===== src/rtl/exhaustive_stim_sweeper_if.sv =====
// Control and DUT-side signal bundle for the exhaustive truth-table sweeper.
interface exhaustive_stim_sweeper_if #(
  parameter int N_IN  = 3,
  parameter int N_OUT = 2
);
  logic              start;
  logic              abort;
  logic              mode_gray;
  logic [N_IN-1:0]   stim;
  logic [N_OUT-1:0]  dut_out;
  logic [N_OUT-1:0]  golden_out;
  logic              busy;
  logic              done;
  logic [N_IN:0]     err_count;
  logic              first_err_valid;
  logic [N_IN-1:0]   first_err_vec;

  // Board / test-harness side: drives controls and the DUT and golden responses.
  modport master (
    output start, abort, mode_gray, dut_out, golden_out,
    input  stim, busy, done, err_count, first_err_valid, first_err_vec
  );

  // Sweeper side.
  modport slave (
    input  start, abort, mode_gray, dut_out, golden_out,
    output stim, busy, done, err_count, first_err_valid, first_err_vec
  );
endinterface


===== src/rtl/exhaustive_stim_sweeper.sv =====
// Exhaustive truth-table tester: walks all 2^N_IN input vectors in binary or
// Gray order, holds each for DWELL clocks, and compares DUT vs golden outputs
// on the last clock of each dwell.
//
// state | meaning
// IDLE  | waiting for start; results of an aborted sweep stay visible
// APPLY | driving code(index), counting down the dwell
// DONE  | sweep complete; results held until next start
module exhaustive_stim_sweeper #(
  parameter int N_IN  = 3,
  parameter int N_OUT = 2,
  parameter int DWELL = 10
) (
  input logic                    clk,
  input logic                    rst_n,
  exhaustive_stim_sweeper_if.slave bus
);

  localparam int CW = $clog2(DWELL);
  localparam logic [CW-1:0]   CNT_RELOAD = CW'(DWELL - 1);
  localparam logic [N_IN-1:0] LAST_IDX   = '1;

  typedef enum logic [1:0] {
    IDLE  = 2'd0,
    APPLY = 2'd1,
    DONE  = 2'd2
  } state_t;

  state_t          state_q, state_d;
  logic [N_IN-1:0] index_q, index_d;
  logic [CW-1:0]   cnt_q, cnt_d;
  logic            gray_q, gray_d;
  logic [N_IN-1:0] stim_q, stim_d;
  logic            busy_q, busy_d;
  logic            done_q, done_d;
  logic [N_IN:0]   err_count_q, err_count_d;
  logic            fev_valid_q, fev_valid_d;
  logic [N_IN-1:0] fev_vec_q, fev_vec_d;

  logic [N_OUT-1:0] diff;
  logic             mismatch;
  logic             start_ok;
  logic             check_now;
  logic             last_vec;

  function automatic logic [N_IN-1:0] code_of(input logic [N_IN-1:0] i, input logic g);
    return g ? (i ^ (i >> 1)) : i;
  endfunction

  assign diff      = bus.dut_out ^ bus.golden_out;
  assign mismatch  = |diff;
  // abort outranks start everywhere, so a simultaneous pair never launches a sweep
  assign start_ok  = bus.start && !bus.abort;
  assign check_now = (cnt_q == '0);
  assign last_vec  = (index_q == LAST_IDX);

  // State register.
  always_ff @(posedge clk or negedge rst_n) begin
    if (!rst_n) state_q <= IDLE;
    else        state_q <= state_d;
  end

  // Next-state logic.
  always_comb begin
    state_d = state_q;
    unique case (state_q)
      IDLE, DONE: if (start_ok) state_d = APPLY;
      APPLY: begin
        if (bus.abort)                  state_d = IDLE;
        else if (check_now && last_vec) state_d = DONE;
      end
      default: state_d = IDLE;
    endcase
  end

  // Datapath and output next values; everything holds unless updated here.
  always_comb begin
    index_d     = index_q;
    cnt_d       = cnt_q;
    gray_d      = gray_q;
    stim_d      = stim_q;
    busy_d      = busy_q;
    done_d      = done_q;
    err_count_d = err_count_q;
    fev_valid_d = fev_valid_q;
    fev_vec_d   = fev_vec_q;
    unique case (state_q)
      IDLE, DONE: begin
        if (start_ok) begin
          index_d     = '0;
          cnt_d       = CNT_RELOAD;
          gray_d      = bus.mode_gray;
          stim_d      = '0;
          busy_d      = 1'b1;
          done_d      = 1'b0;
          err_count_d = '0;
          fev_valid_d = 1'b0;
          fev_vec_d   = '0;
        end
      end
      APPLY: begin
        if (bus.abort) begin
          busy_d = 1'b0;
          done_d = 1'b0;
        end else if (check_now) begin
          if (mismatch) begin
            err_count_d = err_count_q + 1'b1;
            if (!fev_valid_q) begin
              fev_valid_d = 1'b1;
              fev_vec_d   = stim_q;
            end
          end
          if (last_vec) begin
            busy_d = 1'b0;
            done_d = 1'b1;
          end else begin
            index_d = index_q + 1'b1;
            cnt_d   = CNT_RELOAD;
            stim_d  = code_of(index_q + 1'b1, gray_q);
          end
        end else begin
          cnt_d = cnt_q - 1'b1;
        end
      end
      default: ;
    endcase
  end

  // Datapath registers.
  always_ff @(posedge clk or negedge rst_n) begin
    if (!rst_n) begin
      index_q     <= '0;
      cnt_q       <= '0;
      gray_q      <= 1'b0;
      stim_q      <= '0;
      busy_q      <= 1'b0;
      done_q      <= 1'b0;
      err_count_q <= '0;
      fev_valid_q <= 1'b0;
      fev_vec_q   <= '0;
    end else begin
      index_q     <= index_d;
      cnt_q       <= cnt_d;
      gray_q      <= gray_d;
      stim_q      <= stim_d;
      busy_q      <= busy_d;
      done_q      <= done_d;
      err_count_q <= err_count_d;
      fev_valid_q <= fev_valid_d;
      fev_vec_q   <= fev_vec_d;
    end
  end

  assign bus.stim            = stim_q;
  assign bus.busy            = busy_q;
  assign bus.done            = done_q;
  assign bus.err_count       = err_count_q;
  assign bus.first_err_valid = fev_valid_q;
  assign bus.first_err_vec   = fev_vec_q;

endmodule


===== src/flat_wrapper.sv =====
// flat-port wrapper written by rule: the top's interface ports become plain ports
module exhaustive_stim_sweeper_flat 
#(
  parameter int N_IN  = 3,
  parameter int N_OUT = 2,
  parameter int DWELL = 10
)
  (clk, rst_n, bus_start, bus_abort, bus_mode_gray, bus_dut_out, bus_golden_out, bus_stim, bus_busy, bus_done, bus_err_count, bus_first_err_valid, bus_first_err_vec);
  exhaustive_stim_sweeper_if #(.N_IN(N_IN), .N_OUT(N_OUT)) bus_i ();
  input logic clk;
  input logic rst_n;
  input wire logic [$bits(bus_i.start)-1:0] bus_start;
  input wire logic [$bits(bus_i.abort)-1:0] bus_abort;
  input wire logic [$bits(bus_i.mode_gray)-1:0] bus_mode_gray;
  input wire logic [$bits(bus_i.dut_out)-1:0] bus_dut_out;
  input wire logic [$bits(bus_i.golden_out)-1:0] bus_golden_out;
  output wire logic [$bits(bus_i.stim)-1:0] bus_stim;
  output wire logic [$bits(bus_i.busy)-1:0] bus_busy;
  output wire logic [$bits(bus_i.done)-1:0] bus_done;
  output wire logic [$bits(bus_i.err_count)-1:0] bus_err_count;
  output wire logic [$bits(bus_i.first_err_valid)-1:0] bus_first_err_valid;
  output wire logic [$bits(bus_i.first_err_vec)-1:0] bus_first_err_vec;
  assign bus_i.start = bus_start;
  assign bus_i.abort = bus_abort;
  assign bus_i.mode_gray = bus_mode_gray;
  assign bus_i.dut_out = bus_dut_out;
  assign bus_i.golden_out = bus_golden_out;
  assign bus_stim = bus_i.stim;
  assign bus_busy = bus_i.busy;
  assign bus_done = bus_i.done;
  assign bus_err_count = bus_i.err_count;
  assign bus_first_err_valid = bus_i.first_err_valid;
  assign bus_first_err_vec = bus_i.first_err_vec;
  exhaustive_stim_sweeper #(.N_IN(N_IN), .N_OUT(N_OUT), .DWELL(DWELL)) u_core (.clk(clk), .rst_n(rst_n), .bus(bus_i));
endmodule

===== config.mk =====
export PLATFORM = ihp-sg13g2
export DESIGN_NAME = exhaustive_stim_sweeper_flat
export DESIGN_NICKNAME = d
export VERILOG_FILES = /design/src/rtl/exhaustive_stim_sweeper_if.sv /design/src/rtl/exhaustive_stim_sweeper.sv /design/src/flat_wrapper.sv
export SDC_FILE = /design/constraint.sdc
export NUM_CORES = 1
export LEC_CHECK = 0
export BUFFER_PORTS_ARGS = -buffer_cell sg13g2_buf_2
export CAP_MARGIN = 25
export CORE_AREA = 25 25 88 91
export CTS_CLUSTER_DIAMETER = 40
export DETAILED_ROUTE_END_ITERATION = 16
export DIE_AREA = 0 0 113 116
export GPL_ROUTABILITY_DRIVEN = 1
export PLACE_DENSITY = 0.76
export SYNTH_ARGS = -nofsm -noshare
export SYNTH_HDL_FRONTEND = slang
export SYNTH_SLANG_ARGS = --single-unit

===== constraint.sdc =====
create_clock -name clk -period 1.3 [get_ports clk]
set_input_delay 0.26 -clock clk [delete_from_list [all_inputs] [get_ports clk]]
set_output_delay 0.26 -clock clk [all_outputs]
set_load 0.01 [all_outputs]

==> results of run 1 <==
-- power groups by stage --
stage                     sequential [mW]  combinational (mW)  clock, mW
after global routing                 1.12               0.285      0.259
after global placement               1.13               0.243          0
after detailed placement             1.13               0.253          0
after CTS                            1.12               0.254      0.226
final                                1.12               0.252      0.221
after floorplan                      1.12               0.155          0
-- logic make-up (layout without fill, tap and decap cells) --
family | after synthesis | after routing | synth area share
compound gates | 37 | 37 | 0.181
xor+xnor | 2 | 2 | 0.0145
mux | 1 | 1 | 0.00906
flops | 22 | 22 | 0.538
simple gates | 49 | 49 | 0.229
buf+inv | 9 | 41 | 0.0281
-- through the flow --
stage	worst slack, ns	util	std cells	instance area (um2)	hold slack, ns
2_1_floorplan	0.277	-	120	2000	0.286
5_1_grt	0.0340	0.568	152	2280	0.222
3_5_place_dp	0.123	0.554	145	2220	0.284
4_1_cts	0.129	0.568	152	2280	0.233
6_report	0.114	0.568	152	2280	0.235
3_3_place_gp	0.174	0.554	145	2220	0.280
-- registers in the layout, indices dropped and copies added (netlist names) --
register	cells
u_core.bus.first_err_valid	1
u_core.bus.done	1
u_core.cnt_q	4
u_core.index_q	2
u_core.state_q	2
u_core.bus.busy	1
u_core.bus.err_count	4
u_core.gray_q	1
u_core.bus.stim	3
u_core.bus.first_err_vec	3
-- worst max-delay path by stage --
| stage | end | slack, ns | cells after the start |
|---|---|---|---|
| final | u_core.bus.err_count[2] | 0.11 | 6 |
| after global routing | u_core.bus.err_count[2] | 0.03 | 6 |
| after CTS | u_core.bus.err_count[2] | 0.13 | 6 |
| after detailed placement | u_core.bus.err_count[2] | 0.12 | 7 |
| after global placement | u_core.bus.first_err_vec[0] | 0.17 | 7 |
| after floorplan | u_core.bus.err_count[3] | 0.28 | 6 |
-- synthesized netlist by cell type --
| cell type | instances | share of area |
|---|---|---|
| nor2b_2 | 1 | 0.0063 |
| and2_1 | 2 | 0.0091 |
| nor4_1 | 2 | 0.011 |
| buf_1 | 2 | 0.0072 |
| buf_2 | 1 | 0.0045 |
| nand3_1 | 9 | 0.041 |
| or2_1 | 2 | 0.0091 |
| a21oi_2 | 2 | 0.014 |
| nand2b_1 | 7 | 0.032 |
| xnor2_1 | 2 | 0.014 |
| a21o_1 | 3 | 0.019 |
| or4_1 | 2 | 0.014 |
| nor3_1 | 1 | 0.0045 |
| nand3b_1 | 4 | 0.025 |
| o21ai_1 | 20 | 0.091 |
| inv_1 | 6 | 0.016 |
| mux2_1 | 1 | 0.0091 |
| a221oi_1 | 1 | 0.0072 |
| nor2_2 | 1 | 0.0054 |
| nand2b_2 | 1 | 0.0072 |
| dfrbpq_1 | 22 | 0.54 |
| a21oi_1 | 11 | 0.050 |
| nor2b_1 | 1 | 0.0045 |
| nand4_1 | 1 | 0.0054 |
| nor2_1 | 5 | 0.018 |
| nand2_1 | 10 | 0.036 |
-- cell type report --
class / count / area [um2] / area share
Clock inverter: 2 / 10.9 / 0.00478
Inverter: 6 / 32.7 / 0.0143
Timing Repair Buffer: 28 / 241 / 0.106
Sequential cell: 22 / 1080 / 0.473
Clock buffer: 5 / 45.4 / 0.0199
Multi-Input combinational cell: 89 / 869 / 0.382
-- layer usage --
layer | routed length (um) | share of wire | up-vias | global-route usage
Metal5 | 0 | 0 | - | 0
Metal1 | - | - | 504 | -
Metal2 | 2130 | 0.58 | 437 | 0.110
Metal4 | 52 | 0.014 | 0 | 0
Metal3 | 1520 | 0.41 | 18 | 0.0599
-- worst max-delay path, cell delays in order, from the launching register on --
cell and delay, ns:
dfrbpq_1 0.24, or4_1 0.27, o21ai_1 0.07, nand3_1 0.12, buf_1 0.16, o21ai_1 0.15
o21ai_1 0.06
-- cell usage in the layout (no fill, tap or decap) --
cell type	synthesis	routed
nand3b_1	4	4
nand2_1	10	10
nand2b_2	1	1
nor2b_2	1	1
inv_1	6	8
nor2_2	1	1
nand2b_1	7	7
or4_1	2	2
o21ai_1	20	20
a21oi_1	11	11
nand3_1	9	9
xnor2_1	2	2
nor2b_1	1	1
nor3_1	1	1
nor4_1	2	2
buf_1	2	7
a21o_1	3	3
nor2_1	5	5
and2_1	2	2
or2_1	2	2
a221oi_1	1	1
a21oi_2	2	2
mux2_1	1	1
buf_2	1	26
dfrbpq_1	22	22
nand4_1	1	1
==> reports/results.ini, run 1 <==
[outcome]
status = finished clean

[sta]
clock_skew_ns = 0.00695
slew_headroom = 0.858
fin_setup_tns_ns = 0
setup_viol = 0
hold_violations = 0
fanout_violations = 0
period_minus_slack_ns = 1.19
period_share = 0.912
tightest_slew_ns = 0.356
fmax_mhz = 843
grt_setup_unrepaired = no
final-max-slew-violation-count = 0

[power]
pwr_density_cell_nw_per_um2 = 698
peakVddDrop_mv = 5.84
clkPwrFrac = 0.139
power.switching_mw = 0.345
comb_power_share = 0.159
p_leak_nw = 117
p_total_mw = 1.59
swShare = 0.217
intPower_mw = 1.25
pwr-share-seq = 0.702

[synth]
syn_nets = 129
synth.distinct_cells = 26
syn_area_per_cell_um2 = 16.7
synth_area_um2 = 2000
synth-seq-cells = 22
yosysSeqAreaShare = 0.538
ys_warn_count = 1
synth_cells = 120

[floorplanning]
num_tap_cells = 0
io_pins = 22
die-area_um2 = 13100
die_h_um = 116
fp.dieW_um = 113
start_util = 0.500
core_area_um2 = 4010
rows = 17

[placed_design]
port_buffers = 21
dpl.hpwl_um = 2930
gp_congestion = 0.527

[min_path]
min_to = u_core.state_q[0]
hold_start = bus_abort
whs_path_depth = 2
hold_path_class = in -> reg

[layout]
drive_gt1_frac = 0.204
n_fill_cell = 235
nets = 161
synthToLayoutAreaGrowth_pct = 13.7
diodes = 0

[global_routing]
grt_pass1_vias = 914
grt_pass1_wl_um = 5960
antenna_found_initial = 0
overflow = 0
grtUsageTotal = 0.0412
grt_max_degree = 9

[critical_path]
r2r-start = u_core.cnt_q[0]
required_ns = 1.37
reg2reg_depth = 6
startpoint_type = flop
cp-startpoint = u_core.cnt_q[0]
worstSetupEndpointType = flop
rr_endpoint = u_core.bus.err_count[2]
cp_max_fo = 8
rrSetupSlack_ns = 0.11
arrival_ns = 1.25
critical_path_class = reg -> reg

[route]
drc = 0
drt-initial-drc-count = 90
num_vias = 959
wirelength_um = 3700
dr.pass1.iters = 4
drt-wirelength-per-cell_um = 24.3
vias_per_cell = 6.31
ant_nets = 0

[clock_tree]
cts_sinks = 22
cts_tree = built
htreeDepth = 2
cts_made_buffers = 5
cts_resized = 0
clockBufferDepth = 2
clock_latency_ns = 0.19
post-cts-setup-buffer-count = 0
root_buffer = buf_2
path_clk_slew_ns = 0.07
holdBufCountCts = 0

[flow_run]
cap_viol_max_count = 0

No activity file was read; power rests on OpenSTA's default activity.
==> run 2, diff against run 1 <==
--- a/config.mk
+++ b/config.mk
@@ -5,14 +5,15 @@
 export SDC_FILE = /design/constraint.sdc
 export NUM_CORES = 1
 export LEC_CHECK = 0
+export ABC_AREA = 1
 export BUFFER_PORTS_ARGS = -buffer_cell sg13g2_buf_2
 export CAP_MARGIN = 25
-export CORE_AREA = 25 25 88 91
+export CORE_MARGIN = 25
+export CORE_UTILIZATION = 50
 export CTS_CLUSTER_DIAMETER = 40
 export DETAILED_ROUTE_END_ITERATION = 16
-export DIE_AREA = 0 0 113 116
 export GPL_ROUTABILITY_DRIVEN = 1
-export PLACE_DENSITY = 0.76
+export PLACE_DENSITY = 0.77
 export SYNTH_ARGS = -nofsm -noshare
 export SYNTH_HDL_FRONTEND = slang
 export SYNTH_SLANG_ARGS = --single-unit
==> constraint.sdc (replaced) <==
create_clock -name clk -period 1 [get_ports clk]
set_input_delay 0.2 -clock clk [delete_from_list [all_inputs] [get_ports clk]]
set_output_delay 0.2 -clock clk [all_outputs]
set_load 0.01 [all_outputs]
==> run 2 against run 1 <==
Effect of this change:
- the flow now finishes with violations (negative setup slack)
- clock power is 32% higher
- register-to-register slack worse by 0.16 ns
- count of clock-buffer cells in the layout unchanged
- synthesized cell count grew 23%
- critical path type unchanged
- wire length is 15% higher
- synthesized area grew 5.8%
- largest power group unchanged
- largest cell class unchanged
- cell area up 13%
- sequential share of layout area decreased by 5.4 points
- utilization up 9.5 points
- sequential power up 31%
- cell count grew 30%
- total power rose by 43%
==> reports/results.ini, run 2 <==
[layout]
finish.utilization = 0.663
fin_cells = 198
nets = 207
synthToLayoutAreaGrowth_pct = 21.7
final_cell_mix = buf_2, nand2_1, dfrbpq_1, inv_1, buf_1
drive_gt1_frac = 0.293
layout.area.seq_um2 = 1080
n_fill_cell = 210
fin_area_um2 = 2580
diodes = 0
multi_input_area_um2 = 911
layout_commonest_cell = buf_2

[synth]
synth_cells = 147
yosys-top-cells-area = dfrbpq_1, nand2_1, o21ai_1, inv_1, nand3_1
synthFlopType = dfrbpq_1
synth-seq-cells = 22
synthTopCellsByCount = nand2_1, dfrbpq_1, inv_1
synth_top_area_frac = 0.509
yosysSeqAreaShare = 0.509
syn_nets = 156
synth_top_area_cell = dfrbpq_1
synth.distinct_cells = 19
yosysMostFrequentCell = nand2_1
ys_warn_count = 1
synth_area_um2 = 2120
syn_area_per_cell_um2 = 14.4

[route]
ant_nets = 0
wirelength_um = 4240
drc = 0
vias_per_cell = 5.59
dr.pass1.iters = 4
num_vias = 1107
drt-wirelength-per-cell_um = 21.4
drt-initial-drc-count = 93

[clock_tree]
root_buffer = buf_2
cts_tree = built
cts_made_buffers = 5
clock_latency_ns = 0.20
path_clk_slew_ns = 0.07
htreeDepth = 2
cts_sinks = 22
clockBufferDepth = 2
holdBufCountCts = 0

[critical_path]
arrival_ns = 1.14
worstSetupEndpointType = flop
critical_path_class = reg -> reg
cp_max_fo = 4
startpoint_type = flop
required_ns = 1.09

[power]
p_total_mw = 2.27
peakVddDrop_mv = 6.50
p_leak_nw = 93.0
pwr_density_cell_nw_per_um2 = 879

[global_routing]
grt.metal2_usage = 0.127
overflow = 0
grt_busiest_layer = Metal2
use_metal3 = 0.0630
grt_max_degree = 9
grtUsageTotal = 0.0458
grt_use_metal4 = 0.00147
grt_pass1_vias = 1066
grt_pass1_wl_um = 6440
antenna_found_initial = 0

[sta]
tightest_slew_ns = 0.173
fmax_mhz = 952
period_minus_slack_ns = 1.05
whs_ns = 0.173
period_share = 1.05
fanout_violations = 0
setup_viol = 10
clock_skew_ns = 0.00821
hold_violations = 0
slew_headroom = 0.931
grt_setup_unrepaired = yes
final-max-slew-violation-count = 0
final.setup.worst_slack_ns = -0.0509

[floorplanning]
rows = 16
core_area_um2 = 3890
io_pins = 22
num_tap_cells = 0
fp.dieW_um = 115
die-area_um2 = 13200
die_h_um = 115
start_util = 0.545

[placed_design]
placed_area_um2 = 2410
gp_congestion = 0.467
dpl.hpwl_um = 3200
dp_cells = 184
port_buffers = 21

[outcome]
status = complete, but fails checks
violations = negative setup slack

[flow_run]
cap_viol_max_count = 0

[min_path]
hold_path_class = in -> reg

-- run 2: logic make-up (layout without fill, tap and decap cells) --
family | count (synthesis) | after routing | synth area share
AOI/OAI and AO/OA | 25 | 25 | 0.107
xor gates and xnor gates | 4 | 4 | 0.0274
buffers and inverters | 24 | 75 | 0.0830
DFF | 22 | 22 | 0.509
and+or+nand+nor | 72 | 72 | 0.274
-- run 2: final timing paths --
check / startpoint / to / slack [ns] / cells after the start
worst max-delay path: u_core.state_q[0] / u_core.bus.stim[1] / -0.05 / 10
worst min-delay path: bus_mode_gray / u_core.gray_q / 0.17 / 3
worst max register to register: u_core.state_q[0] / u_core.bus.stim[1] / -0.05 / 10
worst min register to register: u_core.bus.first_err_vec[1] / u_core.bus.first_err_vec[1] / 0.30 / 2
max in group asynchronous: rst_n / u_core.cnt_q[3] / 0.54 / 2
min in group asynchronous: rst_n / u_core.index_q[0] / 0.25 / 1
-- run 2: metrics by stage --
step | worst slack, ns | setup TNS, ns
6_report | -0.0509 | -0.255
5_1_grt | -0.128 | -1.16
4_1_cts | -0.00331 | -0.00383
3_5_place_dp | -0.0291 | -0.0951
3_3_place_gp | 0.0195 | 0
2_1_floorplan | 0.0301 | 0
-- run 2: layer usage --
| metal | part of all wire | wire length, um | vias up |
|---|---|---|---|
| Metal1 | - | - | 580 |
| Metal2 | 0.57 | 2420 | 496 |
| Metal3 | 0.39 | 1680 | 31 |
| Metal4 | 0.035 | 148 | 0 |
| Metal5 | 0 | 0 | - |
-- run 2: critical path, cell delays in order, from the launching register on --
cell and delay, ns:
dfrbpq_2 0.22, inv_4 0.03, nor2_2 0.08, buf_1 0.10, inv_2 0.05, buf_1 0.12
nor2_1 0.09, a21oi_1 0.09, nor2_1 0.07, nand2_1 0.06, nand2_1 0.04
-- run 2: power breakdown --
| group | switching, mW | total [mW] | internal [mW] |
|---|---|---|---|
| clock | 0.186 | 0.292 | 0.106 |
| sequential | 0.0730 | 1.47 | 1.40 |
| combinational | 0.288 | 0.505 | 0.217 |
-- run 2: layout make-up --
cell class | instances | share of cell area
Sequential cell | 22 | 0.419
Multi-Input combinational cell | 101 | 0.353
Timing Repair Buffer | 48 | 0.160
Inverter | 20 | 0.0457
Clock buffer | 5 | 0.0176
Clock inverter | 2 | 0.00422
-- run 2: repair_timing --
action                     in CTS  in global routing
pin swaps                       1                  8
gates resized for setup         4                 15
setup endpoints to repair       7                 18
setup buffers                   0                  7
==> run 3, diff against run 2 <==
--- a/config.mk
+++ b/config.mk
@@ -14,6 +14,8 @@
 export DETAILED_ROUTE_END_ITERATION = 16
 export GPL_ROUTABILITY_DRIVEN = 1
 export PLACE_DENSITY = 0.77
+export SKIP_CTS_REPAIR_TIMING = 1
+export SLEW_MARGIN = 20
 export SYNTH_ARGS = -nofsm -noshare
 export SYNTH_HDL_FRONTEND = slang
 export SYNTH_SLANG_ARGS = --single-unit
==> run 3 against run 2 <==
Effect of this change:
- the run still ends with negative setup slack unresolved
- utilization increased by 0.42 points
- worst hold slack gained 0.0023 ns
- setup slack lost 0.018 ns
- first-iteration DRC count shrank 20%
- die area unchanged
- cell count down 1.0%
- via count fell by 1.1%
- critical endpoint is now u_core.index_q[1]
==> reports/results.ini, run 3 (synthesis gave the netlist of run 2 again) <==
[outcome]
status = complete, but fails checks
violations = negative setup slack

[floorplanning]
num_tap_cells = 0
io_pins = 22
start_util = 0.545
fp.dieW_um = 115
core_area_um2 = 3890
rows = 16
die_h_um = 115
die-area_um2 = 13200

[global_routing]
overflow = 0
grt_max_degree = 9
grt_pass1_wl_um = 6400
antenna_found_initial = 0
grt_pass1_vias = 1068
grtUsageTotal = 0.0455

[critical_path]
cp_max_fo = 7
arrival_ns = 1.14
cp-startpoint = u_core.state_q[0]
critical_path_class = reg -> reg
worstSetupEndpointType = flop
r2r-start = u_core.state_q[0]
required_ns = 1.07
startpoint_type = flop

[power]
peakVddDrop_mv = 5.18
power.switching_mw = 0.553
swShare = 0.243
clkPwrFrac = 0.127
p_leak_nw = 93.6
comb_power_share = 0.227
pwr-share-seq = 0.646
pwr_density_cell_nw_per_um2 = 878
intPower_mw = 1.73

[layout]
layout_commonest_cell = buf_2
nets = 205
synthToLayoutAreaGrowth_pct = 22.5
fin_cells = 196
final_cell_mix = buf_2, nand2_1, dfrbpq_1, inv_1, o21ai_1
drive_gt1_frac = 0.332
n_fill_cell = 206
diodes = 0

[clock_tree]
cts_made_buffers = 5
path_clk_slew_ns = 0.07
cts_tree = built
clock_latency_ns = 0.20
cts_sinks = 22
clockBufferDepth = 2
htreeDepth = 2
root_buffer = buf_2

[sta]
tightest_slew_ns = 0.170
fmax_mhz = 935
clock_skew_ns = 0.00557
period_minus_slack_ns = 1.07
grt_setup_unrepaired = yes
setup_viol = 11
final-max-slew-violation-count = 0
period_share = 1.07
fanout_violations = 0
hold_violations = 0
final.setup.worst_slack_ns = -0.0691
slew_headroom = 0.932

[route]
drt-wirelength-per-cell_um = 21.7
vias_per_cell = 5.59
drt-initial-drc-count = 74
ant_nets = 0
drc = 0
dr.pass1.iters = 4
wirelength_um = 4260
num_vias = 1095

[placed_design]
dp_cells = 184
gp_congestion = 0.467
dpl.hpwl_um = 3200
dpl_worst_slack_ns = -0.0291
port_buffers = 21

[min_path]
hold_start = bus_mode_gray
hold_path_class = in -> reg

[flow_run]
cap_viol_max_count = 0

[run 3: changes by cell type in the layout (fill, tap and decap cells not counted), sizes merged]
cell / before / now
buf: 53 / 51
[run 3: cell type report]
type	count	area [um2]	area share
inverters	20	118	0.0454
clock inverters	2	10.9	0.00419
flip-flops and latches	22	1080	0.416
multi-input cells	101	929	0.358
clock buffers	5	45.4	0.0175
repair buffers	46	412	0.159
[run 3: path summary, 6_finish.rpt]
check | endpoint | slack [ns] | cells past startpoint
setup / recovery | u_core.index_q[1] | -0.07 | 10
hold / removal | u_core.gray_q | 0.18 | 3
setup reg to reg | u_core.index_q[1] | -0.07 | 10
hold reg to reg | u_core.bus.first_err_vec[1] | 0.30 | 2
max in group asynchronous | u_core.cnt_q[3] | 0.54 | 2
min in group asynchronous | u_core.index_q[0] | 0.25 | 1
[run 3: power by group through the flow]
stage	clock [mW]	combinational (mW)	sequential [mW]
after detailed placement	0	0.470	1.48
after global placement	0	0.452	1.48
after floorplan	0	0.253	1.50
after CTS	0.301	0.472	1.46
final	0.290	0.517	1.47
after global routing	0.342	0.581	1.48
[run 3: critical path, cell delays in order, from the launching register on]
cell,delay [ns]
dfrbpq_2,0.21
inv_4,0.03
nor2_2,0.04
buf_2,0.08
buf_2,0.07
nand2_2,0.04
nand2_2,0.09
buf_8,0.10
nor2_2,0.14
nand2_1,0.09
o21ai_1,0.04
[run 3: metrics by stage]
stage	setup TNS [ns]	hold WS [ns]	power (mW)	cell area [um2]	util
floorplan	0	0.284	1.75	2120	-
global placement	0	0.277	1.93	2410	0.620
detailed placement	-0.0951	0.282	1.95	2410	0.620
CTS	-0.126	0.159	2.23	2470	0.634
global route	-1.21	0.149	2.41	2600	0.667
finish	-0.404	0.175	2.28	2600	0.667
[run 3: metal layers]
layer	vias to the layer above	wire, um	GRT usage
Metal5	-	0	0
Metal4	0	163	0.00220
Metal3	26	1630	0.0627
Metal2	493	2460	0.125
Metal1	576	-	-
